==> src/rtl/ghost_csr_bank_pkg.sv <==
// rtl/ghost_csr_bank_pkg.sv - shared address offsets and parameter limits for the CSR bank
package ghost_csr_pkg;

  // Fixed register offsets, word addressed relative to the block base
  localparam int FLAGS_ADDR  = 'h10;
  localparam int SNAP_ADDR   = 'h11;
  localparam int MASK_ADDR   = 'h12;
  localparam int SHADOW_BASE = 'h20;

  // Legal parameter ranges; the address map assumes these hold
  localparam int NREG_MIN     = 1;
  localparam int NREG_MAX     = 16;
  localparam int NCH_MIN      = 1;
  localparam int NCH_MAX      = 16;
  localparam int RAM_BASE_MIN = 'h40;

endpackage

==> src/rtl/ghost_csr_bank_if.sv <==
// rtl/ghost_csr_bank_if.sv - GhostBus host port bundle with host and bank views
interface ghost_csr_bank_if #(
  parameter int AW = 24,
  parameter int DW = 32
);

  logic [AW-1:0] gb_addr;
  logic [DW-1:0] gb_wdata;
  logic          gb_we;
  logic          gb_re;
  logic [DW-1:0] gb_rdata;
  logic          gb_rvalid;

  modport master (
    output gb_addr, gb_wdata, gb_we, gb_re,
    input  gb_rdata, gb_rvalid
  );

  modport slave (
    input  gb_addr, gb_wdata, gb_we, gb_re,
    output gb_rdata, gb_rvalid
  );

endinterface

==> src/rtl/ghost_csr_bank_evt_counter.sv <==
// rtl/ghost_csr_bank_evt_counter.sv - one saturating event counter with clear and saturation pulse
module ghost_evt_counter #(
  parameter int CW = 16
) (
  input  logic          clk,
  input  logic          rst,
  input  logic          evt,
  input  logic          clr,
  output logic [CW-1:0] count,
  output logic          sat_set
);

  localparam logic [CW-1:0] MAX = '1;

  logic [CW-1:0] count_q;
  logic [CW-1:0] count_d;

  // Next count: clear wins over increment, but an event in the clear cycle is still counted
  always_comb begin
    count_d = count_q;
    if (clr) begin
      count_d = evt ? CW'(1) : '0;
    end else if (evt && (count_q != MAX)) begin
      count_d = count_q + CW'(1);
    end
  end

  // Pulse only on the increment that lands on the maximum, not while parked there
  assign sat_set = evt && (count_d == MAX) && (clr || (count_q != MAX));
  assign count   = count_q;

  // Counter state register
  always_ff @(posedge clk) begin
    if (rst) begin
      count_q <= '0;
    end else begin
      count_q <= count_d;
    end
  end

endmodule

==> src/rtl/ghost_csr_bank.sv <==
// rtl/ghost_csr_bank.sv - control regs, snapshot counters, W1C flags with irq, and RAM window
module ghost_csr_bank
  import ghost_csr_pkg::*;
#(
  parameter int            AW        = 24,
  parameter int            DW        = 32,
  parameter int            NREG      = 4,
  parameter logic [DW-1:0] RESET_VAL = '0,
  parameter int            NCH       = 4,
  parameter int            CW        = 16,
  parameter int            RAM_AW    = 3,
  parameter int            RAM_DW    = 4,
  parameter int            RAM_BASE  = 'h40
) (
  input  logic                 clk,
  input  logic                 rst,
  ghost_csr_bank_if.slave      gb,
  output logic [NREG*DW-1:0]   ctrl_out,
  input  logic [NCH-1:0]       evt_in,
  output logic                 irq
);

  localparam logic [AW-1:0]        A_FLAGS = AW'(FLAGS_ADDR);
  localparam logic [AW-1:0]        A_SNAP  = AW'(SNAP_ADDR);
  localparam logic [AW-1:0]        A_MASK  = AW'(MASK_ADDR);
  localparam logic [AW-RAM_AW-1:0] RAM_TAG = (AW-RAM_AW)'(RAM_BASE >> RAM_AW);

  logic [DW-1:0]     ctrl_q   [NREG];
  logic [NCH-1:0]    flags_q;
  logic [NCH-1:0]    mask_q;
  logic [CW-1:0]     shadow_q [NCH];
  logic [CW-1:0]     count    [NCH];
  logic [NCH-1:0]    sat_vec;
  logic [RAM_DW-1:0] mem      [2**RAM_AW];

  logic [DW-1:0]     rdata_q;
  logic              rvalid_q;
  logic              irq_q;
  logic [DW-1:0]     rd_val;

  logic              is_ram;
  logic [RAM_AW-1:0] ram_idx;
  logic              snap_we;
  logic              snap_clr;
  logic [NCH-1:0]    w1c;

  assign is_ram   = (gb.gb_addr[AW-1:RAM_AW] == RAM_TAG);
  assign ram_idx  = gb.gb_addr[RAM_AW-1:0];
  assign snap_we  = gb.gb_we && (gb.gb_addr == A_SNAP);
  assign snap_clr = snap_we && gb.gb_wdata[0];
  assign w1c      = (gb.gb_we && (gb.gb_addr == A_FLAGS)) ? gb.gb_wdata[NCH-1:0] : '0;

  for (genvar ch = 0; ch < NCH; ch++) begin : g_ch
    ghost_evt_counter #(.CW(CW)) u_cnt (
      .clk     (clk),
      .rst     (rst),
      .evt     (evt_in[ch]),
      .clr     (snap_clr),
      .count   (count[ch]),
      .sat_set (sat_vec[ch])
    );
  end

  for (genvar i = 0; i < NREG; i++) begin : g_ctrl_out
    assign ctrl_out[i*DW +: DW] = ctrl_q[i];
  end

  // Read mux over current state, so a same-cycle write is not yet visible to the read
  always_comb begin
    rd_val = '0;
    for (int i = 0; i < NREG; i++) begin
      if (gb.gb_addr == AW'(i)) rd_val = ctrl_q[i];
    end
    if (gb.gb_addr == A_FLAGS) rd_val = DW'(flags_q);
    if (gb.gb_addr == A_MASK)  rd_val = DW'(mask_q);
    for (int ch = 0; ch < NCH; ch++) begin
      if (gb.gb_addr == AW'(SHADOW_BASE + ch)) rd_val = DW'(shadow_q[ch]);
    end
    if (is_ram) rd_val = DW'(mem[ram_idx]);
  end

  // Control register writes
  always_ff @(posedge clk) begin
    if (rst) begin
      for (int i = 0; i < NREG; i++) ctrl_q[i] <= RESET_VAL;
    end else if (gb.gb_we) begin
      for (int i = 0; i < NREG; i++) begin
        if (gb.gb_addr == AW'(i)) ctrl_q[i] <= gb.gb_wdata;
      end
    end
  end

  // Sticky flags: saturation sets override a same-cycle write-one-to-clear
  always_ff @(posedge clk) begin
    if (rst) begin
      flags_q <= '0;
      mask_q  <= '0;
    end else begin
      flags_q <= (flags_q & ~w1c) | sat_vec;
      if (gb.gb_we && (gb.gb_addr == A_MASK)) mask_q <= gb.gb_wdata[NCH-1:0];
    end
  end

  // Snapshot copies every counter in the same edge so the host sees a coherent set
  always_ff @(posedge clk) begin
    if (rst) begin
      for (int ch = 0; ch < NCH; ch++) shadow_q[ch] <= '0;
    end else if (snap_we) begin
      for (int ch = 0; ch < NCH; ch++) shadow_q[ch] <= count[ch];
    end
  end

  // RAM window write port; contents deliberately survive reset
  always_ff @(posedge clk) begin
    if (gb.gb_we && is_ram) mem[ram_idx] <= gb.gb_wdata[RAM_DW-1:0];
  end

  // Registered read response and interrupt; rdata holds between responses
  always_ff @(posedge clk) begin
    if (rst) begin
      rdata_q  <= '0;
      rvalid_q <= 1'b0;
      irq_q    <= 1'b0;
    end else begin
      rvalid_q <= gb.gb_re;
      if (gb.gb_re) rdata_q <= rd_val;
      irq_q <= |(flags_q & mask_q);
    end
  end

  assign gb.gb_rdata  = rdata_q;
  assign gb.gb_rvalid = rvalid_q;
  assign irq          = irq_q;

endmodule

==> src/flat_wrapper.sv <==
// flat-port wrapper written by rule: the top's interface ports become plain ports
module ghost_csr_bank_flat import ghost_csr_pkg::*;
#(
  parameter int            AW        = 24,
  parameter int            DW        = 32,
  parameter int            NREG      = 4,
  parameter logic [DW-1:0] RESET_VAL = '0,
  parameter int            NCH       = 4,
  parameter int            CW        = 16,
  parameter int            RAM_AW    = 3,
  parameter int            RAM_DW    = 4,
  parameter int            RAM_BASE  = 'h40
)
  (clk, rst, ctrl_out, evt_in, irq, gb_gb_addr, gb_gb_wdata, gb_gb_we, gb_gb_re, gb_gb_rdata, gb_gb_rvalid);
  ghost_csr_bank_if #(.AW(AW), .DW(DW)) gb_i ();
  input  logic clk;
  input  logic rst;
  output logic [NREG*DW-1:0] ctrl_out;
  input  logic [NCH-1:0] evt_in;
  output logic irq;
  input wire logic [$bits(gb_i.gb_addr)-1:0] gb_gb_addr;
  input wire logic [$bits(gb_i.gb_wdata)-1:0] gb_gb_wdata;
  input wire logic [$bits(gb_i.gb_we)-1:0] gb_gb_we;
  input wire logic [$bits(gb_i.gb_re)-1:0] gb_gb_re;
  output wire logic [$bits(gb_i.gb_rdata)-1:0] gb_gb_rdata;
  output wire logic [$bits(gb_i.gb_rvalid)-1:0] gb_gb_rvalid;
  assign gb_i.gb_addr = gb_gb_addr;
  assign gb_i.gb_wdata = gb_gb_wdata;
  assign gb_i.gb_we = gb_gb_we;
  assign gb_i.gb_re = gb_gb_re;
  assign gb_gb_rdata = gb_i.gb_rdata;
  assign gb_gb_rvalid = gb_i.gb_rvalid;
  ghost_csr_bank #(.AW(AW), .DW(DW), .NREG(NREG), .RESET_VAL(RESET_VAL), .NCH(NCH), .CW(CW), .RAM_AW(RAM_AW), .RAM_DW(RAM_DW), .RAM_BASE(RAM_BASE)) u_core (.clk(clk), .rst(rst), .gb(gb_i), .ctrl_out(ctrl_out), .evt_in(evt_in), .irq(irq));
endmodule
==> config.mk <==
export PLATFORM = asap7
export DESIGN_NAME = ghost_csr_bank_flat
export DESIGN_NICKNAME = d
export VERILOG_FILES = /design/src/rtl/ghost_csr_bank_pkg.sv /design/src/rtl/ghost_csr_bank_if.sv /design/src/rtl/ghost_csr_bank_evt_counter.sv /design/src/rtl/ghost_csr_bank.sv /design/src/flat_wrapper.sv
export SDC_FILE = /design/constraint.sdc
export NUM_CORES = 1
export LEC_CHECK = 0
export BUFFER_PORTS_ARGS = -buffer_cell BUFx2_ASAP7_75t_R
export CORE_MARGIN = 1
export CORE_UTILIZATION = 53
export CORNER = TC
export DETAILED_ROUTE_END_ITERATION = 6
export GPL_TIMING_DRIVEN = 0
export PLACE_DENSITY = 0.82
export SLEW_MARGIN = 20
export SYNTH_ARGS = -nofsm -noshare
export SYNTH_HDL_FRONTEND = slang
export SYNTH_SLANG_ARGS = --single-unit
==> constraint.sdc <==
# times in ps, capacitances in fF
create_clock -name clk -period 540 [get_ports clk]
set_input_delay 108 -clock clk [delete_from_list [all_inputs] [get_ports clk]]
set_output_delay 108 -clock clk [all_outputs]
set_load 3 [all_outputs]
Yosys cells after proc, flatten, opt, wreduce, memory -nomap -nowiden. Memories as Yosys holds them, arrays and structs flattened. Cells that the tools add are included.

Output and inout bits: 162. Input port bits: 64. Logic and storage cells: 125. Memories kept: 3. Bits in writable memories: 224. Register bits: 106.

Bitwise gates (word level): 12. Multiplexer cells: 55. Add/subtract/negate cells: 4. Equality and inequality tests: 19. Reductions and logical operators: 23.

Memories: u_core.ctrl_q (words 4, bits a word 32, rd ports 4, clocked after memory_dff 0, wr ports 4, line ghost_csr_bank.sv:28) `logic [DW-1:0] ctrl_q [NREG];`; u_core.shadow_q (words 4, bits a word 16, rd ports 4, clocked after memory_dff 0, wr ports 4, line ghost_csr_bank.sv:31) `logic [CW-1:0] shadow_q [NCH];`; u_core.mem (words 8, bits a word 4, rd ports 1, clocked after memory_dff 0, wr ports 1, line ghost_csr_bank.sv:34) `logic [RAM_DW-1:0] mem [2**RAM_AW];`.

Operator list (number): 32-bit 2-to-1 mux (15); 16-bit 2-to-1 mux (12); 24-bit by 6-bit equality test with 1-bit output, second input constant (4); 24-bit by 5-bit equality test with 1-bit output, second input constant (3); 16-bit by 1-bit adder with 16-bit output, second input constant (4); 16-bit equality test, second input constant (4); 16-bit inequality test, second input constant (4); 24-bit by 2-bit equality test with 1-bit output, second input constant (2); 1-bit 2-to-1 mux (27); 24-bit by 1-bit equality test with 1-bit output, second input constant (1); 24-bit logical NOT (1); 21-bit by 4-bit equality test with 1-bit output, second input constant (1); 1-bit logical AND (17); 4-bit bitwise AND (2); 1-bit OR (8); 1-bit logical OR (4); 4-bit 2-to-1 mux (1); 4-bit inverter (1); 4-bit OR (1); 4-bit OR reduction (1).

Depth between registers and ports, before layout. Gate-level depths: netlist of the first run.

Depth in word-level cells: 12. Depth in mapped cells: 11.

Cells and area by module. A second synthesis of the first run with hierarchy kept.

Cell total of the unflattened synthesis: 1839. Area, all modules: 234.213 um^2.

Modules (own cells, without submodules): ghost_csr_bank (area an instance 184.175 um^2, times used 1, cells an instance 1423); ghost_evt_counter (area an instance 12.510 um^2, times used 4, cells an instance 104).

Worst setup path before layout of the first run. No wires, ideal clock.

Path kind: input to register. From: input gb_gb_addr[8]. To: register u_core.rdata_q[0] (netlist: u_core.gb.gb_rdata[0]). Slack: 118.5 ps. Data arrival time: 400.0 ps. Setup time: 21.4 ps. Stages on the path: 10. Path buffers: 3. Cells stage by stage: OR4x1 -> BUFx2 -> OR4x1 -> BUFx3 -> BUFx2 -> OR3x1 -> OA211x2 -> OA21x2 -> OA21x2 -> OAI22x1.

Longest elaborated chain between the ends: 12. Elaborated cells between the ends (all ways): 22. Classes of those cells: eq/ne: 10; mux: 11; reduce/logical: 1.

Ends and longest elaborated chain: from (decl) (line flat_wrapper.sv:21) `input wire logic [$bits(gb_i.gb_addr)-1:0] gb_gb_addr;`; 24-bit logical NOT (line ghost_csr_bank.sv:72) `if (gb.gb_addr == AW'(i)) rd_val = ctrl_q[i];`; 32-bit 2-to-1 mux (4 in series) (line ghost_csr_bank.sv:72); 32-bit 2-to-1 mux (line ghost_csr_bank.sv:74) `if (gb.gb_addr == A_FLAGS) rd_val = DW'(flags_q);`; 32-bit 2-to-1 mux (line ghost_csr_bank.sv:75) `if (gb.gb_addr == A_MASK) rd_val = DW'(mask_q);`; 32-bit 2-to-1 mux (4 in series) (line ghost_csr_bank.sv:77) `if (gb.gb_addr == AW'(SHADOW_BASE + ch)) rd_val = DW'(shadow_q[ch]);`; 32-bit 2-to-1 mux (*) (line ghost_csr_bank.sv:79) `if (is_ram) rd_val = DW'(mem[ram_idx]);`; to (signal assigned) (line ghost_csr_bank.sv:126) `if (gb.gb_re) rdata_q <= rd_val;`; to (decl) (line ghost_csr_bank.sv:36) `logic [DW-1:0] rdata_q;`.

Mark *: on every way between the ends. The rest lies on a longest branch, timed or not. A chain may end at the register's enable or synchronous reset.

==> flow_summary.yaml, run 1 <==
job:
  maxCapViolations: 0
route:
  detailed_route_wire_length_um: 5907
  drt.antenna.violating_nets: 0
  routed-via-count: 17790
  initialDrtViolationCount: 411
  average_vias_per_placed_instance: 7.938
  drt_pre_antenna_iters: 4
  per_cell_routed_wire_length_um: 2.636
  post-route-drc-count: 0
hold_path:
  timing.hold.worst.class: "in2reg"
clocking:
  cts_hold_repair.buffers: 0
  number_of_setup_buffers_added_after_cts: 0
  clock_latency_ps: 100
  clk_transition_reported_paths_ps: 16
  cts_root_buf: "BUFx4_ASAP7_75t_R"
  cts_tree: "built"
  ctsLongestPathBuffers: 3
  postCtsResizedCells: 0
  clock_sinks: 330
  h-tree-depth: 2
  total_clock_buffers_created_by_cts: 39
synthesis:
  synth_top_cells_by_area: "DFFHQNx1_ASAP7_75t_R, OAI22x1_ASAP7_75t_R, OR3x1_ASAP7_75t_R"
  syn_area_per_cell_um2: 0.1277
  post_synth_inst_count: 1799
  synth_top_cell_area_share: 0.4188
  synth_seq_cells: 330
  post-synth-top-count-cell: "DFFHQNx1_ASAP7_75t_R"
  synth_top_cells_by_count: "DFFHQNx1_ASAP7_75t_R, INVx1_ASAP7_75t_R, OR3x1_ASAP7_75t_R, AO21x1_ASAP7_75t_R, OA21x2_ASAP7_75t_R"
  synth.cell_area_um2: 229.8
  syn_nets: 1863
  synth.yosys.warnings: 1
  seq_area_frac_synth: 0.4188
  synth_cell_type_count: 44
  ys.flop_type: "DFFHQNx1_ASAP7_75t_R"
  ys_async_sr_fraction: 0
  yosys.area.top_type: "DFFHQNx1_ASAP7_75t_R"
setup_path:
  critical_path_arrival_ps: 474
  path_common_cell: "BUFx2_ASAP7_75t_R"
  required_ps: 622
  cpMaxStageDelayCell: "OR5x1_ASAP7_75t_R"
  crit_path_cell_trace: "BUFx2, OR5x1, OR4x1, BUFx3, NOR2x1, AND2x2, BUFx2, BUFx2, AO21x1"
  critical_path.n_buffers_inverters: 4
  crit_fanout: 10
  critical-path-max-stage-delay_ps: 70
  worst_setup_path_start_kind: "primary input"
  critPathTopFamily: "simple AND/OR/NAND/NOR gates"
  end_kind: "register"
  critPathKind: "in2reg"
die:
  starting_density: 0.5386
  core_area_um2: 426.6
  num_rows: 76
  die_width_um: 22.82
  design.portCount: 226
  die_area_um2: 520.8
  die-height_um: 22.82
placed_design:
  gp_routability_congestion: 0.6239
  pre_cts_ws_ps: 54.08
  portBuffers: 220
  dp_hpwl_um: 4588
timing:
  grt_setup_unrepaired: "no"
  fmaxAchievable_mhz: 2551
  tightest_slew_ps: 80.53
  timing_hold_violations_final: 0
  layout_min_cycle_time_ps: 392.0
  maxSlewHeadroom: 0.7483
  final-setup-viol-count: 0
  final.setup_skew_ps: 8.281
  report.final.slew_viol_count: 0
  layout_setup_ws_ps: 148.0
  setup_total_negative_slack_ps: 0
  timing.final.crit_share: 0.7260
status:
  run_status: "finished clean"
cells_and_area:
  fin_nets: 2124
  num_antenna_cells: 0
  area.growth.synth_to_final_pct: 13.68
  drive_gt1_frac: 0.3475
grt:
  grt_util_all_layers: 0.1318
  grt_start_max_net_pins: 13
  grt_overflow: 0
  first_global_vias: 15890
  wire_length_of_the_first_global_routing_pass_um: 8829
power:
  leakagePower_nw: 261.7
  irDropWorstVdd_v: 0.002471
  power.density_cell_area_mw_per_mm2: 5508
[flip-flops by register name, summed over array words and instances (netlist names)]
signal and cells:
u_core.gb.gb_rvalid 1, u_core.shadow_q 64, u_core.mask_q 4, u_core.ctrl_q 128
u_core.g_ch.u_cnt.count 64, u_core.irq 1, u_core.mem 32, u_core.flags_q 4
u_core.gb.gb_rdata 32
[per-stage QoR]
stage / instances / util / hold WS, ps / power (mW) / cell area (um^2)
after global routing: 2241 / 0.6123 / 28.39 / 1.461 / 261.2
after floorplan: 1799 / - / 50.03 / 0.7975 / 229.8
after detailed placement: 2171 / 0.5866 / 51.88 / 0.8194 / 250.3
final: 2241 / 0.6123 / 34.12 / 1.439 / 261.2
after global placement: 2171 / 0.5866 / 51.80 / 0.8188 / 250.3
after CTS: 2241 / 0.6123 / 30.67 / 1.437 / 261.2
[power by group]
group / switching (mW) / internal [mW] / leakage (nW)
combinational: 0.0432 / 0.0230 / 175
sequential: 0.00227 / 0.727 / 72.0
clock: 0.264 / 0.379 / 14.7
total: 0.309 / 1.13 / 262
[placed cells by master (no fill, tap or decap), drive strengths merged, types with 2 or more instances in the layout]
cell	synthesis	final
OR2	31	31
AOI22	11	11
XNOR2	18	18
OAI21	51	51
AO32	3	3
AND3	28	28
AO21	140	140
NOR3	6	6
DFFHQN	330	330
AND4	5	5
AND5	3	3
OA211	36	36
AO221	12	12
OA31	2	2
NAND2	62	62
OAI22	106	106
AOI21	16	16
OR5	22	22
AOI211	6	6
INV	313	315
BUF	137	425
NOR2	41	41
AND2	39	39
OR3	164	164
OA222	2	2
OA22	31	31
XOR2	9	9
OA33	2	2
OR4	52	52
OA21	116	116
AO222	2	2
[routing by layer]
layer / routed length, um / global-route usage / share of wire
M6: 1 / 0 / 0.00017
M4: 832 / 0.04433 / 0.14
M3: 2851 / 0.2705 / 0.48
M2: 2012 / 0.2954 / 0.34
M7: 0 / 0 / 0
M5: 209 / 0.03119 / 0.035
[cell families after synthesis]
logic type,after synthesis,synth area share
buffers and inverters,450,0.1062
and+or+nand+nor,454,0.1834
AOI/OAI and AO/OA,538,0.2727
DFF,330,0.4188
xor gates and xnor gates,27,0.01885
[layout make-up]
type	count	area [um^2]
Buffer	137	10.66
Inverter	313	13.75
Tap cell	152	4.432
Multi-Input combinational cell	1019	109.1
Clock inverter	2	0.1458
Fill cell	2115	165.4
Sequential cell	330	96.23
Clock buffer	68	10.82
Timing Repair Buffer	220	16.04
[final timing paths]
check	from	cells past startpoint	slack, ps	end
hold reg to reg	u_core.gb.gb_rdata[20]$_SDFFE_PP0P_	1	52	u_core.gb.gb_rdata[20]$_SDFFE_PP0P_
hold / removal	gb_gb_wdata[14]	2	34	u_core.ctrl_q[3][14]$_SDFFCE_PN0P_
setup / recovery	gb_gb_addr[7]	9	148	u_core.ctrl_q[2][12]$_SDFFCE_PN0P_
setup reg to reg	u_core.g_ch[3].u_cnt.count[7]$_SDFF_PP0_	7	151	u_core.flags_q[3]$_SDFF_PP0_
Power figures use the tool's default switching activity.
==> run 2: changes to the inputs <==
==> constraint.sdc (replaced) <==
# times in ps, capacitances in fF
create_clock -name clk -period 394 [get_ports clk]
set_input_delay 78.8 -clock clk [delete_from_list [all_inputs] [get_ports clk]]
set_output_delay 78.8 -clock clk [all_outputs]
set_load 3 [all_outputs]
==> flow_summary.yaml, run 2 (same netlist as run 1, synthesis figures left out) <==
status:
  run_status: "finished clean"
placed_design:
  pre_cts_ws_ps: -62.72
  dp_hpwl_um: 4588
  detailed_place.area_um2: 250.3
  portBuffers: 220
  gp_routability_congestion: 0.6239
  numPlacedInstances: 2171
power:
  p_seq_frac: 0.507
  switching_power_mw: 0.4233
  irDropWorstVdd_v: 0.003400
  share_clk_of_total_power: 0.446
  p_total_mw: 1.972
  power.share.combinational: 0.046
  switching_part_of_the_total: 0.2147
  leakagePower_nw: 262.0
  p_int_mw: 1.548
  power.density_cell_area_mw_per_mm2: 7540
grt:
  busiest_layer: "M2"
  grtUsagem3: 0.2705
  grt_overflow: 0
  grt_start_max_net_pins: 13
  grt_util_all_layers: 0.1318
  gr-usage-m4: 0.04433
  first_global_vias: 15890
  use_m2: 0.2954
  wire_length_of_the_first_global_routing_pass_um: 8829
cells_and_area:
  area.growth.synth_to_final_pct: 13.81
  most_common_library_cell_in_the_layout_ignoring_fill_and_taps: "BUFx2_ASAP7_75t_R"
  mostFrequentLayoutCells: "BUFx2_ASAP7_75t_R, DFFHQNx1_ASAP7_75t_R, INVx1_ASAP7_75t_R"
  fin_nets: 2128
  multiInputGateArea_um2: 109.1
  drive_gt1_frac: 0.3488
  fillerInstances: 2110
  fin_area_um2: 261.5
  largest_register_ff_count: 128
  sequential_cell_area_um2: 96.23
  num_antenna_cells: 0
  largest_register: "u_core.ctrl_q"
  fin_cells: 2245
setup_path:
  reg2reg_setup_slack_ps: 7
  required_ps: 478
  worst_setup_path_start_kind: "register"
  crit_fanout: 9
  r2r_end: "u_core.flags_q[3]$_SDFF_PP0_"
  timing.critical_path.from: "u_core.g_ch[3].u_cnt.count[6]$_SDFF_PP0_"
  worstReg2RegStart: "u_core.g_ch[3].u_cnt.count[6]$_SDFF_PP0_"
  worst_setup_path_endpoint: "u_core.flags_q[3]$_SDFF_PP0_"
  reg2regPathDepth: 7
  end_kind: "register"
  critical_path_arrival_ps: 472
  critPathKind: "reg2reg"
timing:
  tightest_slew_ps: 80.54
  maxSlewHeadroom: 0.7483
  timing.final.crit_share: 0.9830
  layout_setup_ws_ps: 6.699
  final.setup_skew_ps: 8.296
  fmaxAchievable_mhz: 2582
  setup_total_negative_slack_ps: 0
  final-setup-viol-count: 0
  grt_setup_unrepaired: "no"
  report.final.slew_viol_count: 0
  layout_min_cycle_time_ps: 387.3
  timing_hold_violations_final: 0
route:
  drt_pre_antenna_iters: 4
  routed-via-count: 17890
  per_cell_routed_wire_length_um: 2.635
  average_vias_per_placed_instance: 7.967
  drt.antenna.violating_nets: 0
  detailed_route_wire_length_um: 5916
  post-route-drc-count: 0
  initialDrtViolationCount: 431
job:
  maxCapViolations: 0
die:
  starting_density: 0.5386
  design.portCount: 226
  die_area_um2: 520.8
  core_area_um2: 426.6
  num_rows: 76
  die_width_um: 22.82
  die-height_um: 22.82
clocking:
  ctsLongestPathBuffers: 3
  cts_hold_repair.buffers: 0
  cts_tree: "built"
  clock_latency_ps: 100
  clk_transition_reported_paths_ps: 16
  total_clock_buffers_created_by_cts: 39
  number_of_setup_buffers_added_after_cts: 0
  clock_sinks: 330
  cts_root_buf: "BUFx4_ASAP7_75t_R"
  postCtsResizedCells: 0
  h-tree-depth: 2
hold_path:
  hold_path_startpoint: "gb_gb_wdata[17]"
  timing.hold.worst.class: "in2reg"
==> run 2: cell types whose count changed in the layout (fill, tap and decap cells not counted) <==
cell	change
BUFx2_ASAP7_75t_R	+4
==> run 2: power groups by stage <==
stage	clock network (mW)	registers, mW	logic (mW)
6_report	0.880	1.00	0.0916
2_1_floorplan	0	1.03	0.0600
3_5_place_dp	0	1.03	0.0896
5_1_grt	0.909	0.999	0.0947
4_1_cts	0.878	1.00	0.0900
3_3_place_gp	0	1.03	0.0887
==> run 2: worst min path at each step <==
| stage | endpoint | depth (start not counted) |
|---|---|---|
| global placement | u_core.gb.gb_rdata[31]$_SDFFE_PP0P_ | 1 |
| global route | u_core.ctrl_q[2][15]$_SDFFCE_PN0P_ | 2 |
| detailed placement | u_core.gb.gb_rdata[29]$_SDFFE_PP0P_ | 1 |
| CTS | u_core.ctrl_q[3][14]$_SDFFCE_PN0P_ | 2 |
| floorplan | u_core.shadow_q[0][0]$_SDFFCE_PN0P_ | 1 |
| finish | u_core.ctrl_q[1][17]$_SDFFCE_PN0P_ | 2 |
==> run 2: critical path, cell delays in order, from the launching register on <==
cell and delay (ps):
DFFHQNx1_ASAP7_75t_R 71, OR5x1_ASAP7_75t_R 66, OR4x1_ASAP7_75t_R 53, OAI21x1_ASAP7_75t_R 45
XNOR2x2_ASAP7_75t_R 46, OA21x2_ASAP7_75t_R 27, OR5x1_ASAP7_75t_R 48, OAI21x1_ASAP7_75t_R 14
==> run 2: per-layer routing <==
metal | routed length [um] | up-vias | part of all wire
M1 | - | 6673 | -
M6 | 8 | 0 | 0.0014
M3 | 2859 | 1466 | 0.48
M5 | 208 | 8 | 0.035
M7 | 0 | - | 0
M4 | 846 | 216 | 0.14
M2 | 1993 | 9522 | 0.34
==> run 2: metrics by stage <==
stage,utilization,hold WS (ps)
finish,0.6130,5.095
global route,0.6130,0.02362
CTS,0.6123,1.468
detailed placement,0.5866,51.88
global placement,0.5866,51.80
floorplan,-,50.03
==> run 2: area by class of cell <==
class,count,share of cell area
Timing Repair Buffer,224,0.06244
Multi-Input combinational cell,1019,0.4174
Clock buffer,68,0.04137
Tap cell,152,0.01695
Clock inverter,2,0.0005575
Inverter,313,0.05258
Buffer,137,0.04076
Sequential cell,330,0.3680
==> run 3: changes to the inputs <==
--- a/config.mk
+++ b/config.mk
@@ -6,6 +6,7 @@
 export NUM_CORES = 1
 export LEC_CHECK = 0
 export BUFFER_PORTS_ARGS = -buffer_cell BUFx2_ASAP7_75t_R
+export CORE_ASPECT_RATIO = 1.4
 export CORE_MARGIN = 1
 export CORE_UTILIZATION = 53
 export CORNER = TC
==> flow_summary.yaml, run 3 (same netlist as run 1, synthesis figures left out) <==
cells_and_area:
  sequential_cell_area_um2: 96.24
  largest_register_ff_count: 128
  mostFrequentLayoutCells: "BUFx2_ASAP7_75t_R, DFFHQNx1_ASAP7_75t_R, INVx1_ASAP7_75t_R"
  num_antenna_cells: 0
  most_common_library_cell_in_the_layout_ignoring_fill_and_taps: "BUFx2_ASAP7_75t_R"
  multiInputGateArea_um2: 109.1
  largest_register: "u_core.ctrl_q"
  fin_cells: 2232
  drive_gt1_frac: 0.3363
  fin_area_um2: 259.2
  area.growth.synth_to_final_pct: 12.82
  fin_nets: 2105
  fillerInstances: 2130
route:
  per_cell_routed_wire_length_um: 2.625
  drt_pre_antenna_iters: 4
  routed-via-count: 17570
  drt.antenna.violating_nets: 0
  initialDrtViolationCount: 452
  detailed_route_wire_length_um: 5859
  average_vias_per_placed_instance: 7.871
  post-route-drc-count: 0
clocking:
  total_clock_buffers_created_by_cts: 17
  cts_root_buf: "BUFx8_ASAP7_75t_R"
  cts_hold_repair.buffers: 0
  clock_latency_ps: 90
  h-tree-depth: 1
  ctsLongestPathBuffers: 3
  clock_sinks: 330
  clk_transition_reported_paths_ps: 20
  cts_tree: "built"
placed_design:
  detailed_place.area_um2: 251.1
  numPlacedInstances: 2199
  portBuffers: 220
  dp_hpwl_um: 4609
  gp_routability_congestion: 0.6181
power:
  power.density_cell_area_mw_per_mm2: 7021
  leakagePower_nw: 258.9
  irDropWorstVdd_v: 0.003704
timing:
  final.setup_skew_ps: 8.892
  maxSlewHeadroom: 0.7470
  grt_setup_unrepaired: "no"
  tightest_slew_ps: 80.97
  layout_min_cycle_time_ps: 387.8
  final-setup-viol-count: 0
  report.final.slew_viol_count: 0
  fmaxAchievable_mhz: 2578
  timing_hold_violations_final: 0
  timing.final.crit_share: 0.9843
setup_path:
  end_kind: "register"
  cpMaxStageDelayCell: "DFFHQNx2_ASAP7_75t_R"
  crit_path_cell_trace: "OR5x1, OR5x1, OR4x1, OR4x1, XOR2x2, AND2x2"
  required_ps: 467
  critPathKind: "reg2reg"
  worst_setup_path_start_kind: "register"
  crit_fanout: 6
  critical-path-max-stage-delay_ps: 77
  critical_path_arrival_ps: 461
die:
  starting_density: 0.5388
  design.portCount: 226
  num_rows: 90
  die-height_um: 26.64
  core_area_um2: 426.5
  die_width_um: 19.60
  die_area_um2: 522.0
grt:
  first_global_vias: 15810
  grt_start_max_net_pins: 29
  grt_util_all_layers: 0.1299
  grt_overflow: 0
  wire_length_of_the_first_global_routing_pass_um: 8670
status:
  run_status: "finished clean"
hold_path:
  timing.hold.worst.class: "in2reg"
job:
  maxCapViolations: 0
==> run 3: cell count changes in the layout (fill, tap and decap cells not counted), sizes merged <==
cell / delta
BUF: -45
CKINVDC: +2
INV: +2
==> run 3: layer usage <==
layer | GRT usage | routed length, um | vias up
M2 | 0.2734 | 1929 | 9452
M3 | 0.2954 | 3078 | 1323
M6 | 0 | 0 | 0
M5 | 0.02972 | 191 | 0
M1 | - | - | 6609
M7 | 0 | 0 | -
M4 | 0.02715 | 660 | 183
==> run 3: area by class of cell <==
cell class	count	share of cell area
buffer	137	0.04111
clock buffer	24	0.02615
clock inverter	6	0.004274
inverter	313	0.05304
multi-input combinational	1019	0.4210
sequential	330	0.3713
tap	180	0.02025
timing repair buffer	223	0.06288
==> run 3: stage by stage <==
stage | power (mW) | util | TNS [ps] | hold WS [ps] | setup WS, ps
floorplan | 1.093 | - | 0 | 50.03 | 1.748
global placement | 1.122 | 0.5887 | -11650 | 51.64 | -69.32
detailed placement | 1.123 | 0.5887 | -12291 | 52.08 | -72.19
CTS | 1.816 | 0.6072 | 0 | 13.13 | 4.565
global route | 1.841 | 0.6079 | 0 | 11.39 | 0.6487
finish | 1.820 | 0.6079 | 0 | 14.21 | 6.173
==> run 3: power by group <==
part	internal (mW)	switching, mW	total [mW]
clock network	0.377	0.356	0.733
logic	0.0318	0.0593	0.0913
registers	0.992	0.00326	0.996
total	1.40	0.419	1.82
==> run 3: worst paths after layout <==
path | start | end | slack, ps | cells after the start
worst max-delay path | u_core.g_ch[1].u_cnt.count[2]$_SDFF_PP0_ | u_core.g_ch[1].u_cnt.count[13]$_SDFF_PP0_ | 6 | 6
worst min-delay path | gb_gb_wdata[26] | u_core.ctrl_q[1][26]$_SDFFCE_PN0P_ | 14 | 2
worst max register to register | u_core.g_ch[1].u_cnt.count[2]$_SDFF_PP0_ | u_core.g_ch[1].u_cnt.count[13]$_SDFF_PP0_ | 6 | 6
worst min register to register | u_core.gb.gb_rdata[27]$_SDFFE_PP0P_ | u_core.gb.gb_rdata[27]$_SDFFE_PP0P_ | 52 | 1
==> run 3: worst max-delay path, delay by kind of cell, from the launching register on <==
family | cells | cell delay, ps
flip-flops | 1 | 77
XOR/XNOR | 1 | 39
AND/OR/NAND/NOR | 5 | 254
==> run 3: what timing repair did <==
action / 4_1_cts / 5_1_grt
setup buffers: 0 / 3
endpoints found under the setup margin: 0 / 3
gates resized for setup: 0 / 1
